<file path="config.mk">
export PLATFORM = ihp-sg13g2
export DESIGN_NAME = conv_output_collector
export DESIGN_NICKNAME = d
export VERILOG_FILES = /design/src/rtl/conv_output_collector.sv
export SDC_FILE = /design/constraint.sdc
export NUM_CORES = 1
export LEC_CHECK = 0
export BUFFER_PORTS_ARGS = -buffer_cell sg13g2_buf_2
export CAP_MARGIN = 20
export CORE_MARGIN = 20
export CORE_UTILIZATION = 50
export CTS_BUF_LIST = sg13g2_buf_4
export DETAILED_ROUTE_END_ITERATION = 6
export PLACE_DENSITY = 0.81
export SLEW_MARGIN = 40
export SYNTH_ARGS = -nofsm -noshare
export SYNTH_HDL_FRONTEND = slang
export SYNTH_SLANG_ARGS = --single-unit
</file>
<file path="constraint.sdc">
create_clock -name clock -period 1.5 [get_ports clock]
set_clock_uncertainty 0.05 [all_clocks]
set_input_delay 0.225 -clock clock [delete_from_list [all_inputs] [get_ports clock]]
set_output_delay 0.225 -clock clock [all_outputs]
set_load 0.01 [all_outputs]
</file>
<file path="src/rtl/conv_output_collector.sv">
// conv_output_collector: requantizes convolution results, buffers them and writes them to output memory
module conv_output_collector #(
    parameter int BIN_LEN       = 8,
    parameter int OUT_BIN_LEN   = 16,
    parameter int INPUT_WIDTH   = 8,
    parameter int INPUT_HEIGHT  = 8,
    parameter int KERNEL_WIDTH  = 3,
    parameter int KERNEL_HEIGHT = 3,
    parameter int FIFO_DEPTH    = 4,
    parameter int ADDR_W        = 6
) (
    input  logic                   clock,
    input  logic                   reset,
    input  logic                   start,
    input  logic [3:0]             shift,
    input  logic [OUT_BIN_LEN-1:0] output_val,
    input  logic                   output_valid,
    input  logic                   pu_done,
    output logic                   wr_valid,
    output logic [ADDR_W-1:0]      wr_addr,
    output logic [BIN_LEN-1:0]     wr_data,
    input  logic                   wr_ready,
    output logic                   done,
    output logic                   overflow,
    output logic                   count_err
);
    localparam int OUT_W = INPUT_WIDTH - KERNEL_WIDTH + 1;
    localparam int OUT_H = INPUT_HEIGHT - KERNEL_HEIGHT + 1;
    localparam int TOTAL = OUT_W * OUT_H;
    localparam int PTR_W = $clog2(FIFO_DEPTH);
    localparam int CNT_W = ADDR_W + 1;
    localparam logic [1:0] IDLE = 2'd0, RUN = 2'd1, DRAIN = 2'd2, DONE = 2'd3;

    logic [1:0]             state;
    logic [3:0]             shift_reg;
    logic [BIN_LEN-1:0]     mem [FIFO_DEPTH];
    logic [PTR_W-1:0]       rd_ptr, wr_ptr;
    logic [PTR_W:0]         fill;
    logic [CNT_W-1:0]       res_cnt;
    logic [OUT_BIN_LEN-1:0] q;
    logic [BIN_LEN-1:0]     q_sat;
    logic                   full, in_push, room, pop, push, begin_frame;

    // Requantize the incoming result and decide push/pop/drop for this cycle
    always_comb begin
        q           = output_val >> shift_reg;
        q_sat       = |(q >> BIN_LEN) ? '1 : q[BIN_LEN-1:0];
        full        = fill == (PTR_W+1)'(FIFO_DEPTH);
        wr_valid    = fill != '0;
        wr_data     = mem[rd_ptr];
        done        = state == DONE;
        begin_frame = state == IDLE && start;
        in_push     = state == RUN && output_valid;
        room        = res_cnt < CNT_W'(TOTAL);
        pop         = wr_valid && wr_ready;
        push        = in_push && room && (!full || pop);
    end

    // FIFO storage holds already-requantized words
    always_ff @(posedge clock) begin
        if (push && !begin_frame) mem[wr_ptr] <= q_sat;
    end

    // Frame control, FIFO bookkeeping, address/result counters and sticky flags
    always_ff @(posedge clock) begin
        if (reset || begin_frame) begin
            state     <= reset ? IDLE : RUN;
            shift_reg <= reset ? 4'd0 : shift;
            rd_ptr    <= '0;
            wr_ptr    <= '0;
            fill      <= '0;
            wr_addr   <= '0;
            res_cnt   <= '0;
            overflow  <= 1'b0;
            count_err <= 1'b0;
        end else begin
            if (push) wr_ptr <= wr_ptr + 1'b1;
            if (pop) begin
                rd_ptr  <= rd_ptr + 1'b1;
                wr_addr <= wr_addr + 1'b1;
            end
            fill <= fill + (PTR_W+1)'(push) - (PTR_W+1)'(pop);
            if (in_push && res_cnt != '1) res_cnt <= res_cnt + 1'b1;
            if (in_push && !room) count_err <= 1'b1;
            if (in_push && room && full && !pop) overflow <= 1'b1;
            if (state == RUN && pu_done) state <= DRAIN;
            else if (state == DRAIN && !wr_valid) begin
                state <= DONE;
                if (res_cnt != CNT_W'(TOTAL)) count_err <= 1'b1;
            end else if (state == DONE) state <= IDLE;
        end
    end
endmodule

</file>
==> results.json, run 1 <==
{
  "status": "finished, violations left",
  "violations": "fanout limit",
  "cts_buffer_depth": 2,
  "fp.dieH_um": 163.0,
  "ctsRootBufferMaster": "buf_4",
  "grt_max_degree": 17,
  "dp.cells": 569,
  "fmax_ghz": 0.6973,
  "min_path_type": "in -> reg",
  "drive_above_1_share_pct": 15.78,
  "end_kind": "register",
  "synthCells": 446,
  "yosysMostFrequentCell": "dfrbpq_1",
  "min_period_ns": 1.434,
  "synth.area.top_cells": "dfrbpq_1 (40%), mux4_1 (11%), mux2_1 (8.2%), a21oi_1 (5.0%), nor2_1 (3.6%)",
  "ys_types": 34,
  "fin_crit_sh_pct": 95.61,
  "die_area_sq_um": 26560,
  "area_growth_syn_to_layout_pct": 17.66,
  "internal-power_w": 0.003099,
  "hold_buffers": 0,
  "die_w_um": 163.0,
  "syn_area_sq_um": 7562,
  "antenna_found_initial": 0,
  "p_sw_share_pct": 19.91,
  "fin_cells": 602,
  "synthTopCellsByCount": "dfrbpq_1 (62), a21oi_1 (42), nor2_1 (37)",
  "avgViaCountPerCell": 6.108,
  "drv_fanout": 1,
  "grt.busiest_layer": "Metal2",
  "ys.flop_type": "dfrbpq_1",
  "grt_first_pass_wirelength_um": 23220,
  "slew_headroom_pct": 88.80,
  "largest_reg_flops": 32,
  "cts_tree": "built",
  "p_clk_share_pct": 21.1,
  "grt_use_metal2_pct": 19.77,
  "ys_ff_latch": 62,
  "first_pass_iters": 4,
  "cp-start-kind": "register",
  "peakVddDrop_mv": 8.668,
  "yosysWarningCount": 1,
  "clock_latency_ns": 0.28,
  "num_vias": 3677,
  "hpwlAfterDp_um": 11690,
  "grt_use_total_pct": 7.647,
  "seq_power_share_pct": 62.5,
  "required_ns": 1.61,
  "power.density_nw_per_um2": 434.9,
  "timing.hold.ws_ns": 0.05626,
  "routed_wl_um": 14870,
  "h-tree-depth": 4,
  "p_sw_w": 0.0007705,
  "cts-buffers-inserted": 17,
  "path_clk_slew_ns": 0.05,
  "synth_top_cell_by_area": "dfrbpq_1",
  "grtUsagemetal3_pct": 11.76,
  "cp.arrival_ns": 1.54,
  "largest-register": "mem",
  "grt_pass1_vias": 3715,
  "cellLeakagePower_nw": 382.6,
  "design.core.area_sq_um": 14340,
  "maxSlewViolCount": 0,
  "maxCapViolCount": 0,
  "hold_viol_final": 0,
  "synth_top_area_share_pct": 40.17,
  "wl_per_cell_um": 24.70,
  "num_antenna_cells": 0,
  "num_rows": 31,
  "top_regs": "mem: 32 flops, res_cnt: 7 flops, wr_addr: 6 flops",
  "num_io_pins": 44,
  "clock-sinks": 62,
  "fin_setup_tns_ns": 0,
  "worstPathMaxFanout": 4,
  "setup_violations": 0,
  "final_antenna_net_count": 0,
  "combPwrFrac_pct": 16.5,
  "place.port_buffers": 43,
  "drc": 0,
  "drtIter0Drc": 257,
  "critical_path_class": "reg -> reg",
  "grt_use_metal4_pct": 0,
  "worstMarginPinSlew_ns": 0.2808,
  "start_util_pct": 52.73,
  "gp_congestion": 0.5291,
  "ys_seq_area_share_pct": 40.17,
  "nets": 628,
  "taps": 0,
  "syn_area_per_cell_sq_um": 16.96,
  "overflow": 0
}
-- worst paths after layout --
check,start,end,slack [ns],cells past startpoint
min reg2reg,mem[3][7]$_DFFE_PP_,mem[3][7]$_DFFE_PP_,0.24,2
min,reset,shift_reg[0]$_SDFFCE_PP0P_,0.06,2
max reg2reg,res_cnt[6]$_SDFFE_PP0P_,mem[2][4]$_DFFE_PP_,0.07,8
max,res_cnt[6]$_SDFFE_PP0P_,mem[2][4]$_DFFE_PP_,0.07,8
-- critical path: stages (launching register included) --
cell,delay (ns)
dfrbpq_1,0.19
or4_1,0.22
a221oi_1,0.14
buf_2,0.12
buf_1,0.13
and2_1,0.13
buf_1,0.15
a21o_1,0.15
a21oi_1,0.04
-- per-layer routing --
metal / vias up / wire, um
Metal5: - / 69
Metal4: 6 / 688
Metal3: 137 / 6227
Metal2: 1648 / 7885
Metal1: 1886 / -
-- what timing repair did --
| action | 4_1_cts | 5_1_grt |
|---|---|---|
| setup endpoints to repair | 18 | 30 |
| gates cloned | 0 | 0 |
| resized for setup | 1 | 9 |
| pin swaps | 2 | 3 |
| setup buffers | 3 | 11 |
-- area by class of cell --
type	instances	area, sq um
Sequential cell	62	3039
Clock inverter	2	10.89
Timing Repair Buffer	120	1040
Fill cell	752	5445
Multi-Input combinational cell	322	4015
Tie cell	62	450.0
Inverter	17	96.16
Clock buffer	17	246.8
-- through the flow --
stage | worst slack (ns) | total power, W | cell area [sq um] | utilization [%]
floorplan | 0.1713 | 0.002872 | 8005 | -
global placement | 0.01434 | 0.003030 | 8504 | 59.29
detailed placement | -0.02036 | 0.003058 | 8504 | 59.29
CTS | 0.009817 | 0.003877 | 8791 | 61.29
global route | -0.001782 | 0.004016 | 8898 | 62.04
finish | 0.06580 | 0.003870 | 8898 | 62.04
-- cell families (layout without fill, tap and decap cells) --
group / count (synthesis) / after routing / share of synthesized area, %
other: 1 / 62 / 0.09598
xor gates and xnor gates: 16 / 16 / 3.071
DFF: 62 / 62 / 40.17
and+or+nand+nor: 163 / 163 / 19.27
AOI/OAI and AO/OA: 87 / 87 / 11.46
muxes: 56 / 56 / 19.24
buffers and inverters: 61 / 156 / 6.694
-- power groups by stage --
stage          combinational, W  sequential [W]  clock [W]
4_1_cts                0.000621         0.00242   0.000841
2_1_floorplan          0.000459         0.00241          0
3_3_place_gp           0.000594         0.00244          0
5_1_grt                0.000694         0.00242   0.000900
6_report               0.000638         0.00242   0.000815
3_5_place_dp           0.000617         0.00244          0
-- cells in the final DEF, fill, tap and decap left out, drive strengths merged, types with 9 or more instances in the layout --
cell / n
a21o: 10
a21oi: 42
a22oi: 14
and2: 15
buf: 137
dfrbpq: 62
inv: 19
mux2: 34
mux4: 22
nand2: 31
nand2b: 10
nand3: 13
nor2: 37
nor2b: 17
nor4: 9
o21ai: 18
or2: 14
tiehi: 62
xor2: 11
No activity file was read; power rests on OpenSTA's default activity.
==> run 2: changes to the inputs <==
--- a/config.mk
+++ b/config.mk
@@ -8,10 +8,10 @@
 export BUFFER_PORTS_ARGS = -buffer_cell sg13g2_buf_2
 export CAP_MARGIN = 20
 export CORE_MARGIN = 20
-export CORE_UTILIZATION = 50
+export CORE_UTILIZATION = 55
 export CTS_BUF_LIST = sg13g2_buf_4
 export DETAILED_ROUTE_END_ITERATION = 6
-export PLACE_DENSITY = 0.81
+export PLACE_DENSITY = 0.9
 export SLEW_MARGIN = 40
 export SYNTH_ARGS = -nofsm -noshare
 export SYNTH_HDL_FRONTEND = slang
==> constraint.sdc (replaced) <==
create_clock -name clock -period 1.3 [get_ports clock]
set_clock_uncertainty 0.05 [all_clocks]
set_input_delay 0.195 -clock clock [delete_from_list [all_inputs] [get_ports clock]]
set_output_delay 0.195 -clock clock [all_outputs]
set_load 0.01 [all_outputs]
==> run 2 against run 1 <==
Net effect: the flow finishes with violations (fanout limit, setup timing); hold slack got worse by 0.021 ns; via count rose by 4.2%; total power rose by 19%; wire length rose by 3.7%; combinational power rose by 24%; sequential cell count did not move; clock power rose by 25%; largest cell class unchanged.
==> results.json, run 2 (synthesized netlist as in run 1, its figures left out) <==
{
  "cp_top_family": "simple AND/OR/NAND/NOR gates",
  "cts_buffer_depth": 2,
  "worstPathCellList": "or4_1, a221oi_1, buf_2, nand3_1, buf_2, nor4_2, buf_8, a22oi_1",
  "p_clk_share_pct": 22.2,
  "final_cell_mix": "buf_2 (65), tiehi (62), dfrbpq_1 (56)",
  "ctsRootBufferMaster": "buf_4",
  "overflow": 0,
  "fill_cells": 589,
  "peakVddDrop_mv": 7.911,
  "cts-buffers-inserted": 17,
  "worstMarginPinSlew_ns": 0.2633,
  "violations": "fanout limit, setup timing",
  "cp_common_cell": "buf_2",
  "worstPathMaxFanout": 6,
  "grt_pass1_vias": 3689,
  "seq_power_share_pct": 60.6,
  "fp.dieH_um": 157.3,
  "num_io_pins": 44,
  "ff_latch_area_sq_um": 3048,
  "grt_use_total_pct": 8.532,
  "hold_viol_final": 0,
  "gp_congestion": 0.5270,
  "min_period_ns": 1.452,
  "power.density_nw_per_um2": 487.0,
  "required_ns": 1.41,
  "clock-sinks": 62,
  "drive_above_1_share_pct": 21.07,
  "drv_fanout": 1,
  "cts_tree": "built",
  "antenna_found_initial": 0,
  "rsz0062_at_grt": "yes",
  "final_antenna_net_count": 0,
  "nets": 649,
  "taps": 0,
  "path_clk_slew_ns": 0.05,
  "h-tree-depth": 4,
  "cp.arrival_ns": 1.56,
  "first_pass_iters": 6,
  "p_sw_share_pct": 20.74,
  "cellLeakagePower_nw": 300.3,
  "routed_wl_um": 15420,
  "grt_max_degree": 17,
  "maxCapViolCount": 0,
  "status": "finished, violations left",
  "die_w_um": 157.3,
  "critical_path_class": "reg -> reg",
  "place.port_buffers": 43,
  "critical_path_buf_inv_count": 3,
  "r2r_setup_slack_ns": -0.15,
  "drc": 0,
  "fin_crit_sh_pct": 111.7,
  "p_total_w": 0.004596,
  "num_rows": 30,
  "internal-power_w": 0.003642,
  "drtIter0Drc": 237,
  "area_growth_syn_to_layout_pct": 24.78,
  "largest_reg_flops": 32,
  "setup_violations": 33,
  "die_area_sq_um": 24730,
  "start_util_pct": 57.17,
  "wl_per_cell_um": 24.24,
  "min_path_type": "in -> reg",
  "setup_ws_ns": -0.1516,
  "p_sw_w": 0.0009532,
  "end_kind": "register",
  "fin_util_pct": 71.34,
  "grt_first_pass_wirelength_um": 23740,
  "num_vias": 3833,
  "hpwlAfterDp_um": 11730,
  "slowest_delay_ns": 0.23,
  "top_regs": "mem: 32 flops, res_cnt: 7 flops, wr_addr: 6 flops",
  "final_common_cell": "buf_2",
  "design.core.area_sq_um": 13230,
  "num_antenna_cells": 0,
  "avgViaCountPerCell": 6.027,
  "maxSlewViolCount": 0,
  "combPwrFrac_pct": 17.2,
  "cp_slowest_cell": "or4_1",
  "multi_input_area_sq_um": 4133,
  "clock_latency_ns": 0.29,
  "largest-register": "mem",
  "slew_headroom_pct": 89.50,
  "fmax_ghz": 0.6889,
  "cp-start-kind": "register",
  "timing.hold.ws_ns": 0.03478
}
run 2: cell type report:
class,count,area share [%]
clock inverter,15,0.8652
sequential,62,32.30
tie,62,4.768
inverter,17,1.019
clock buffer,17,2.615
timing repair buffer,141,14.63
multi-input combinational,322,43.80
run 2: worst min-delay path, cell delays in order:
cell	delay, ns
buf_2	0.06
nand2_1	0.03
a21oi_1	0.06
run 2: power groups by stage:
stage | clock, W | sequential, W | combinational (W)
floorplan | 0 | 0.00278 | 0.000531
global route | 0.00113 | 0.00279 | 0.000852
finish | 0.00102 | 0.00279 | 0.000792
global placement | 0 | 0.00281 | 0.000717
CTS | 0.00104 | 0.00278 | 0.000762
detailed placement | 0 | 0.00281 | 0.000741
run 2: final timing paths:
kind	from	end	cells past startpoint
worst min register to register	mem[3][4]$_DFFE_PP_	mem[3][4]$_DFFE_PP_	2
worst max register to register	res_cnt[6]$_SDFFE_PP0P_	mem[3][2]$_DFFE_PP_	8
worst max-delay path	res_cnt[6]$_SDFFE_PP0P_	mem[3][2]$_DFFE_PP_	8
worst min-delay path	shift[0]	shift_reg[0]$_SDFFCE_PP0P_	3
run 2: what timing repair did:
item / CTS / global route
setup endpoints to repair: 40 / 42
cloned: 0 / 0
pin swaps: 15 / 9
setup buffers: 8 / 1
gates resized for setup: 27 / 14
hold endpoints to repair: 0 / 3
hold buffers: 0 / 3
run 2: per-stage QoR:
| step | TNS [ns] | cells | instance area, sq um | setup WS [ns] |
|---|---|---|---|---|
| floorplan | -0.1019 | 507 | 8020 | -0.01660 |
| global placement | -0.4322 | 592 | 8789 | -0.03765 |
| detailed placement | -2.165 | 592 | 8789 | -0.09079 |
| CTS | -1.140 | 632 | 9301 | -0.07383 |
| global route | -4.069 | 636 | 9437 | -0.1939 |
| finish | -2.835 | 636 | 9437 | -0.1516 |
run 2: routing by layer:
| layer | global-route usage [%] | vias up | routed length [um] |
|---|---|---|---|
| Metal1 | - | 1942 | - |
| Metal2 | 22.95 | 1740 | 8402 |
| Metal3 | 12.29 | 149 | 6118 |
| Metal4 | 0.1880 | 2 | 882 |
| Metal5 | 0 | - | 13 |
==> run 3: changes to the inputs <==
--- a/config.mk
+++ b/config.mk
@@ -7,11 +7,9 @@
 export LEC_CHECK = 0
 export BUFFER_PORTS_ARGS = -buffer_cell sg13g2_buf_2
 export CAP_MARGIN = 20
-export CORE_MARGIN = 20
-export CORE_UTILIZATION = 55
-export CTS_BUF_LIST = sg13g2_buf_4
+export CORE_UTILIZATION = 54
 export DETAILED_ROUTE_END_ITERATION = 6
-export PLACE_DENSITY = 0.9
+export PLACE_DENSITY = 0.89
 export SLEW_MARGIN = 40
 export SYNTH_ARGS = -nofsm -noshare
 export SYNTH_HDL_FRONTEND = slang
==> run 3 against run 2 <==
Net effect: total power rose by 14%; final cell count rose by 1.7%; critical endpoint is now mem[1][2]$_DFFE_PP_; combinational power rose by 2%; count of clock-buffer cells in the layout rose by 12; clock power rose by 60%; sequential share of layout area fell by 0.97 points; fmax rose by 2.7%; hold slack improved by 0.16 ns; wire length rose by 4.4%; die area fell by 4.9%; global-route usage rose by 0.90 points; via count rose by 4.8%; the run still ends with fanout limit, setup timing unresolved.
==> results.json, run 3 (synthesized netlist as in run 1, its figures left out) <==
{
  "status": "finished, violations left",
  "violations": "fanout limit, setup timing",
  "num_rows": 30,
  "final_cell_area_sq_um": 9723,
  "fill_cells": 567,
  "antenna_found_initial": 0,
  "num_vias": 4018,
  "worstMarginPinSlew_ns": 0.3057,
  "cts_tree": "built",
  "critical_path_class": "reg -> reg",
  "min_path_type": "in -> reg",
  "drtIter0Drc": 339,
  "num_io_pins": 44,
  "place_ws_ns": -0.1545,
  "r2r_start": "res_cnt[4]$_SDFFE_PP0P_",
  "cp-start-kind": "register",
  "place.port_buffers": 43,
  "slew_headroom_pct": 87.81,
  "end_kind": "register",
  "setup_violations": 32,
  "path_depth": 7,
  "top_regs": "mem: 32 flops, res_cnt: 7 flops, wr_addr: 6 flops",
  "place_area_sq_um": 8851,
  "cellLeakagePower_nw": 303.7,
  "path_clk_slew_ns": 0.04,
  "final_cell_mix": "buf_1 (75), buf_2 (63), tiehi (62)",
  "p_total_w": 0.005223,
  "grt_pass1_vias": 3836,
  "rr_worst_depth": 7,
  "gp_congestion": 0.5580,
  "worstPathCellList": "or4_1, a221oi_1, buf_2, nand3b_1, nor4_2, buf_4, a22oi_1",
  "wl_per_cell_um": 24.87,
  "cp-startpoint": "res_cnt[4]$_SDFFE_PP0P_",
  "area_growth_syn_to_layout_pct": 28.57,
  "die_area_sq_um": 23510,
  "overflow": 0,
  "clock-sinks": 62,
  "drive_above_1_share_pct": 19.78,
  "first_pass_iters": 4,
  "taps": 0,
  "largest_reg_flops": 32,
  "fmax_ghz": 0.7078,
  "hold_start": "start",
  "die_w_um": 153.3,
  "grt_max_degree": 17,
  "ctsRootBufferMaster": "buf_4",
  "drv_fanout": 1,
  "min_period_ns": 1.413,
  "final_common_cell": "buf_1",
  "start_util_pct": 56.48,
  "dr_wl_metal3_um": 6225,
  "worstHoldPathCells": 6,
  "worstPathMaxFanout": 4,
  "nets": 661,
  "cp_slowest_cell": "or4_1",
  "h-tree-depth": 4,
  "setup_ws_ns": -0.1128,
  "cts-buffers-inserted": 17,
  "drc": 0,
  "cp.arrival_ns": 1.57,
  "routed_wl_um": 16090,
  "peakVddDrop_mv": 7.385,
  "num_antenna_cells": 0,
  "wl_metal4_um": 950,
  "cts_buffer_depth": 2,
  "power.density_nw_per_um2": 537.2,
  "critical_path_buf_inv_count": 2,
  "maxSlewViolCount": 0,
  "largest-register": "mem",
  "fin_crit_sh_pct": 108.7,
  "timing.hold.ws_ns": 0.1989,
  "cp_top_family": "simple AND/OR/NAND/NOR gates",
  "clock_latency_ns": 0.33,
  "hpwlAfterDp_um": 11770,
  "required_ns": 1.46,
  "maxCapViolCount": 0,
  "final_antenna_net_count": 0,
  "design.core.area_sq_um": 13390,
  "slowest_delay_ns": 0.22,
  "grt_first_pass_wirelength_um": 25420,
  "avgViaCountPerCell": 6.210,
  "hold_viol_final": 0,
  "rsz0062_at_grt": "yes",
  "fp.dieH_um": 153.3,
  "grt_use_total_pct": 9.428,
  "wl_metal2_um": 8912
}
## run 3: cell types whose count changed in the layout (fill, tap and decap cells not counted), sizes merged
cell / delta
buf: +21
inv: -13
dlygate4sd3: +3
## run 3: through the flow
stage	setup TNS (ns)	cells	utilization (%)
floorplan	-0.1019	507	-
global placement	-1.009	602	66.10
detailed placement	-3.313	602	66.10
CTS	-1.394	645	72.07
global route	-4.468	647	72.62
finish	-1.987	647	72.62
## run 3: path summary, 6_finish.rpt
kind	slack, ns	endpoint
max	-0.11	mem[1][2]$_DFFE_PP_
min	0.20	shift_reg[0]$_SDFFCE_PP0P_
max reg2reg	-0.11	mem[1][2]$_DFFE_PP_
min reg2reg	0.25	overflow$_SDFFE_PP0P_
## run 3: layer usage
metal	GRT usage [%]	up-vias	share of wire (%)
Metal1	-	1972	-
Metal2	26.56	1851	55
Metal3	12.56	195	39
Metal4	0.3484	0	5.9
Metal5	0	-	0
## run 3: worst reg2reg max path: cells and delay by family (launching register included)
| family | cells | stage delay [ns] |
|---|---|---|
| AOI/OAI and AO/OA | 2 | 0.23 |
| DFF | 1 | 0.18 |
| and+or+nand+nor | 3 | 0.53 |
| buffers and inverters | 2 | 0.30 |
## run 3: timing repair
action | CTS | global route
hold endpoints to repair | 6 | 0
setup endpoints to repair | 41 | 46
hold buffers | 6 | 0
gates resized for setup | 27 | 12
pin swaps | 14 | 2
setup buffers | 6 | 2
## run 3: cell type report
type                       count  area, sq um  share of cell area, %
sequential                    62         3046                  31.33
clock buffer                  29        479.0                  4.926
tie                           62        450.0                  4.628
clock inverter                 2        10.89                 0.1120
inverter                      17        101.6                  1.045
multi-input combinational    322         4095                  42.12
timing repair buffer         153         1540                  15.84
## run 3: report_power, final
group | total (W) | internal, W | switching (W)
registers | 0.00279 | 0.00273 | 0.0000572
logic | 0.000809 | 0.000414 | 0.000395
clock network | 0.00163 | 0.00103 | 0.000592
total | 0.00522 | 0.00418 | 0.00104
